[config.mk]
export PLATFORM = asap7
export DESIGN_NAME = sram_arb_flat
export DESIGN_NICKNAME = d
export VERILOG_FILES = /design/src/rtl/sram_arb_if.sv /design/src/rtl/sram_arb.sv /design/src/flat_wrapper.sv
export SDC_FILE = /design/constraint.sdc
export NUM_CORES = 1
export LEC_CHECK = 0
export ABC_AREA = 1
export BUFFER_PORTS_ARGS = -buffer_cell BUFx3_ASAP7_75t_R
export CAP_MARGIN = 0
export CORE_ASPECT_RATIO = 0.75
export CORE_MARGIN = 1
export CORE_UTILIZATION = 30
export CORNER = TC
export CTS_BUF_LIST = BUFx2_ASAP7_75t_R
export DETAILED_ROUTE_END_ITERATION = 10
export SLEW_MARGIN = 20
export SYNTH_ARGS = -nofsm -noshare
export SYNTH_HDL_FRONTEND = slang
export SYNTH_SLANG_ARGS = --single-unit
[constraint.sdc]
# times in ps, capacitances in fF
create_clock -name clk -period 570 [get_ports clk]
set_clock_uncertainty 15 [all_clocks]
set_input_delay 85.5 -clock clk [delete_from_list [all_inputs] [get_ports clk]]
set_output_delay 85.5 -clock clk [all_outputs]
set_load 1 [all_outputs]
[src/rtl/sram_arb_if.sv]
// Two-port SRAM arbiter bus: client request/response signals plus the SRAM side.
interface sram_arb_if #(
  parameter int unsigned AW = 23,
  parameter int unsigned DW = 64
);
  logic [1:0]    req_valid;
  logic [1:0]    req_ready;
  logic [1:0]    req_we;
  logic [AW-1:0] req_addr0;
  logic [AW-1:0] req_addr1;
  logic [DW-1:0] req_wdata0;
  logic [DW-1:0] req_wdata1;
  logic [1:0]    rsp_valid;
  logic [DW-1:0] rsp_rdata;
  logic [AW-1:0] sram_addr;
  logic [DW-1:0] sram_wdata;
  logic          sram_we;
  logic [DW-1:0] sram_rdata;

  // Arbiter side
  modport slave (
    input  req_valid, req_we, req_addr0, req_addr1, req_wdata0, req_wdata1, sram_rdata,
    output req_ready, rsp_valid, rsp_rdata, sram_addr, sram_wdata, sram_we
  );

  // Client / SRAM environment side
  modport master (
    output req_valid, req_we, req_addr0, req_addr1, req_wdata0, req_wdata1, sram_rdata,
    input  req_ready, rsp_valid, rsp_rdata, sram_addr, sram_wdata, sram_we
  );
endinterface

[src/rtl/sram_arb.sv]
// Two-port arbiter in front of a single-port synchronous SRAM, one request in flight.
// Optional macro SRAM_ARB_FIXED_PRIO_EN: port 0 always wins contention (no last-grant state);
// default build uses round-robin arbitration.
module sram_arb #(
  parameter int unsigned AW     = 23,
  parameter int unsigned DW     = 64,
  parameter int unsigned RD_LAT = 1
) (
  input  logic       clk,
  input  logic       rst,
  sram_arb_if.slave  bus
);

  localparam int unsigned CW = 2;

  typedef enum logic [1:0] {IDLE, ISSUE, WAIT, RESP} state_t;

  state_t        state;
  logic          lat_we;
  logic          lat_port;
  logic [CW-1:0] wait_cnt;
  logic          win_c;
  logic [1:0]    grant_c;

`ifndef SRAM_ARB_FIXED_PRIO_EN
  logic          last_gnt;
`endif

  // Pick the winning port from the current request vector
  always_comb begin
    win_c = 1'b0;
`ifdef SRAM_ARB_FIXED_PRIO_EN
    win_c = ~bus.req_valid[0];
`else
    if (&bus.req_valid) win_c = ~last_gnt;
    else                win_c = ~bus.req_valid[0];
`endif
    grant_c = 2'b00;
    if (!rst && state == IDLE) grant_c = bus.req_valid & (2'b01 << win_c);
  end

  assign bus.req_ready = grant_c;

  // Request FSM with registered SRAM drive and response outputs
  always_ff @(posedge clk) begin
    if (rst) begin
      state          <= IDLE;
      lat_we         <= 1'b0;
      lat_port       <= 1'b0;
      wait_cnt       <= '0;
      bus.rsp_valid  <= 2'b00;
      bus.rsp_rdata  <= '0;
      bus.sram_addr  <= '0;
      bus.sram_wdata <= '0;
      bus.sram_we    <= 1'b0;
`ifndef SRAM_ARB_FIXED_PRIO_EN
      last_gnt       <= 1'b1;
`endif
    end else begin
      case (state)
        IDLE: begin
          if (|grant_c) begin
            bus.sram_addr  <= win_c ? bus.req_addr1  : bus.req_addr0;
            bus.sram_wdata <= win_c ? bus.req_wdata1 : bus.req_wdata0;
            bus.sram_we    <= bus.req_we[win_c];
            lat_we         <= bus.req_we[win_c];
            lat_port       <= win_c;
`ifndef SRAM_ARB_FIXED_PRIO_EN
            last_gnt       <= win_c;
`endif
            state          <= ISSUE;
          end
        end
        ISSUE: begin
          bus.sram_we <= 1'b0;
          wait_cnt    <= '0;
          if (lat_we) begin
            bus.rsp_valid <= 2'b01 << lat_port;
            state         <= RESP;
          end else begin
            state <= WAIT;
          end
        end
        WAIT: begin
          if (wait_cnt == CW'(RD_LAT - 1)) begin
            bus.rsp_rdata <= bus.sram_rdata;
            bus.rsp_valid <= 2'b01 << lat_port;
            state         <= RESP;
          end else begin
            wait_cnt <= wait_cnt + CW'(1);
          end
        end
        RESP: begin
          bus.rsp_valid <= 2'b00;
          state         <= IDLE;
        end
        default: state <= IDLE;
      endcase
    end
  end

endmodule

[src/flat_wrapper.sv]
// flat-port wrapper written by rule: the top's interface ports become plain ports
module sram_arb_flat 
#(
  parameter int unsigned AW     = 23,
  parameter int unsigned DW     = 64,
  parameter int unsigned RD_LAT = 1
)
  (clk, rst, bus_req_valid, bus_req_we, bus_req_addr0, bus_req_addr1, bus_req_wdata0, bus_req_wdata1, bus_sram_rdata, bus_req_ready, bus_rsp_valid, bus_rsp_rdata, bus_sram_addr, bus_sram_wdata, bus_sram_we);
  sram_arb_if #(.AW(AW), .DW(DW)) bus_i ();
  input  logic clk;
  input  logic rst;
  input wire logic [$bits(bus_i.req_valid)-1:0] bus_req_valid;
  input wire logic [$bits(bus_i.req_we)-1:0] bus_req_we;
  input wire logic [$bits(bus_i.req_addr0)-1:0] bus_req_addr0;
  input wire logic [$bits(bus_i.req_addr1)-1:0] bus_req_addr1;
  input wire logic [$bits(bus_i.req_wdata0)-1:0] bus_req_wdata0;
  input wire logic [$bits(bus_i.req_wdata1)-1:0] bus_req_wdata1;
  input wire logic [$bits(bus_i.sram_rdata)-1:0] bus_sram_rdata;
  output wire logic [$bits(bus_i.req_ready)-1:0] bus_req_ready;
  output wire logic [$bits(bus_i.rsp_valid)-1:0] bus_rsp_valid;
  output wire logic [$bits(bus_i.rsp_rdata)-1:0] bus_rsp_rdata;
  output wire logic [$bits(bus_i.sram_addr)-1:0] bus_sram_addr;
  output wire logic [$bits(bus_i.sram_wdata)-1:0] bus_sram_wdata;
  output wire logic [$bits(bus_i.sram_we)-1:0] bus_sram_we;
  assign bus_i.req_valid = bus_req_valid;
  assign bus_i.req_we = bus_req_we;
  assign bus_i.req_addr0 = bus_req_addr0;
  assign bus_i.req_addr1 = bus_req_addr1;
  assign bus_i.req_wdata0 = bus_req_wdata0;
  assign bus_i.req_wdata1 = bus_req_wdata1;
  assign bus_i.sram_rdata = bus_sram_rdata;
  assign bus_req_ready = bus_i.req_ready;
  assign bus_rsp_valid = bus_i.rsp_valid;
  assign bus_rsp_rdata = bus_i.rsp_rdata;
  assign bus_sram_addr = bus_i.sram_addr;
  assign bus_sram_wdata = bus_i.sram_wdata;
  assign bus_sram_we = bus_i.sram_we;
  sram_arb #(.AW(AW), .DW(DW), .RD_LAT(RD_LAT)) u_core (.clk(clk), .rst(rst), .bus(bus_i));
endmodule
==> metrics.cfg <==
[sta]
min_period_ps=396.9
rsz0062_at_grt=no
hold_viol=0
setup_viol=0
max_freq_mhz=2520
tns_ps=0
worstMarginPinSlew_ps=207.8
period_share=0.6962
drv_slew=0
max-slew-margin-rel=0.3505
timing.final.ws_setup_ps=173.1

[global_route]
grt_pass1_wl_mm=5.030
grt_max_degree=129
overflow=0
grt_pass1_vias=9952
grt_util_all_layers=0.07743

[setup_path]
path_max_fanout=7
worst_ep_required_time_ps=470
r2r_slack_ps=185
critPathLaunch=u_core.state[1]$_SDFFE_PP0P_
critPathBufInv=1
cp_num_cells=5
cp_top_family=simple AND/OR/NAND/NOR gates
crit_chain=NAND2x1 -> NOR2x1 -> NAND2x1 -> NOR2x1 -> BUFx3
cp.arrival_ps=296
cp_slowest_cell=DFFHQNx1
ff2ff_path_depth=7
cpPeakStageDelay_ps=85
criticalPathCategory=reg2out
regToRegEndpoint=u_core.bus.rsp_rdata[29]$_SDFFE_PP0P_
worstReg2RegStart=u_core.state[0]$_SDFFE_PP0P_
cp-start-kind=register
endpoint_kind=primary output
endpoint=bus_req_ready[1]

[power]
p_leak_nw=170.9
power.density_mw_per_mm2=6182
vdd_drop_max_mv=1.810
fin_total_pwr_mw=1.154

[final_layout]
fin_cells=1865
final_common_cell=BUFx3
drive_gt1_frac=0.4507
nets=1966
syn2layout_area_growth_pct=46.76
antenna_cells=0
fillers=2022
final_cell_mix=BUFx3, BUFx2, NAND2x1

[detailed_routing]
m2Wirelength_mm=1.307
drtIter0Drc=108
dr.pass1.iters=4
ant_nets=0
drc_errors=0
vias=10772
postRouteWirelength_mm=3.405
wire_per_inst_microns=1.826
vias_per_cell=5.776
m4_length_microns=417
wl_m3_mm=1.455

[clock_network]
cts_made_buffers=17
cts_resized=0
clock-sinks=161
post-cts-setup-buffers=0
cts.htree.levels=4
cts_tree=done
cts_root_buf=BUFx2
clk_pin_slew_ps=50
clock_path_buffers=2
hold_buffers=109
clock_latency_ps=92

[synthesis]
synth_top_area_frac=0.3690
ys_ff_latch=161
synth_cell_types=20
yosys.area.top_type=DFFHQNx1
yosys-top-cells-area=DFFHQNx1, NAND2x1, NOR2x1
synth_nets=1340
syn_area_per_cell_sq_um=0.1161
yosysSeqAreaShare=0.3690
yosysWarnings=1
synthesis.area_sq_um=127.2
synthCells=1096

[placed_design]
dpl.cell_count=1564
post-place-ws_ps=176.0
numPortBuffers=399
hpwl_mm=2.446
gp_congestion=0.5580

[floorplan]
start_util=0.3058
die_h_microns=19.83
ioPinCount=400
coreArea_sq_um=416.0
die_w_microns=25.78
num_rows=65
dieArea_sq_um=511.3

[run]
cap_violations=0

[min_path]
hp-class=in2reg

[outcome]
status=complete, no violations

## report_power, final
group | internal, mW | total, mW | switching [mW]
sequential | 0.436 | 0.467 | 0.0313
combinational | 0.247 | 0.497 | 0.250
clock | 0.0472 | 0.189 | 0.142
total | 0.730 | 1.15 | 0.424
## cells in the mapped netlist
library cell and instances:
DFFHQNx1 161, AOI21x1 72, OA21x2 67, OAI21x1 90
BUFx3 16, NOR2x2 1, NOR2x1 180, BUFx4f 1
BUFx6f 3, BUFx4 3, BUFx2 47, NAND2x1 279
BUFx5 1, AND3x1 1, INVx4 1, AOI211x1 1
INVx1 164, AND2x2 2, AO21x1 3, NAND3x1 3
## registers in the layout, summed over array words and instances (netlist names)
name and flops:
u_core.state 2, u_core.lat_we 1, u_core.bus.rsp_rdata 64, u_core.lat_port 1, u_core.wait_cnt 2, u_core.bus.sram_we 1, u_core.bus.sram_wdata 64, u_core.last_gnt 1
u_core.bus.sram_addr 23, u_core.bus.rsp_valid 2
## worst register-to-register path, delay by kind of cell (launching register included)
kind / cells / stage delay, ps
AO/OA/AOI/OAI: 2 / 67
buffers and inverters: 3 / 163
flip-flops: 1 / 84
AND/OR/NAND/NOR: 2 / 43
## area by class of cell
type / count / area [sq um] / share of cell area
clock buffer: 17 / 1.239 / 0.006638
clock inverter: 15 / 2.537 / 0.01359
inverter: 165 / 7.305 / 0.03912
multi-input combinational: 699 / 67.21 / 0.3600
sequential: 161 / 46.95 / 0.2514
tap: 130 / 3.791 / 0.02030
timing repair buffer: 678 / 57.68 / 0.3089
## routing by layer
layer | up-vias | part of all wire | global-route usage
M1 | 4553 | - | -
M2 | 5369 | 0.38 | 0.1652
M3 | 620 | 0.43 | 0.1351
M4 | 228 | 0.12 | 0.05471
M5 | 2 | 0.066 | 0.02806
M6 | 0 | 0 | 0
M7 | - | 0 | 0
## through the flow
stage	utilization	instance area, sq um	hold slack (ps)
after global routing	0.4488	186.7	0.005648
after global placement	0.3882	161.5	52.80
after detailed placement	0.3882	161.5	52.59
after CTS	0.4164	173.2	0.01252
final	0.4488	186.7	12.22
after floorplan	-	127.2	48.70
## cells by family (layout without fill, tap and decap cells)
group,count (synthesis),after routing,synth area share
buffers and inverters,236,875,0.1027
and+or+nand+nor,466,466,0.3226
DFF,161,161,0.3690
AOI/OAI and AO/OA,233,233,0.2057
## how the worst min path moves through the flow
stage	to	slack, ps	cells past startpoint	from
CTS	u_core.bus.rsp_valid[1]$_SDFFE_PP0P_	0.01	2	rst
floorplan	u_core.lat_port$_SDFFE_PP0P_	49	1	u_core.lat_port$_SDFFE_PP0P_
global placement	u_core.lat_port$_SDFFE_PP0P_	53	1	u_core.lat_port$_SDFFE_PP0P_
global route	u_core.bus.sram_wdata[42]$_SDFFE_PP0P_	0.006	5	bus_req_wdata0[42]
detailed placement	u_core.lat_port$_SDFFE_PP0P_	53	1	u_core.lat_port$_SDFFE_PP0P_
finish	u_core.bus.sram_wdata[58]$_SDFFE_PP0P_	12	5	bus_req_wdata0[58]
(Power assumes the default switching activity.)
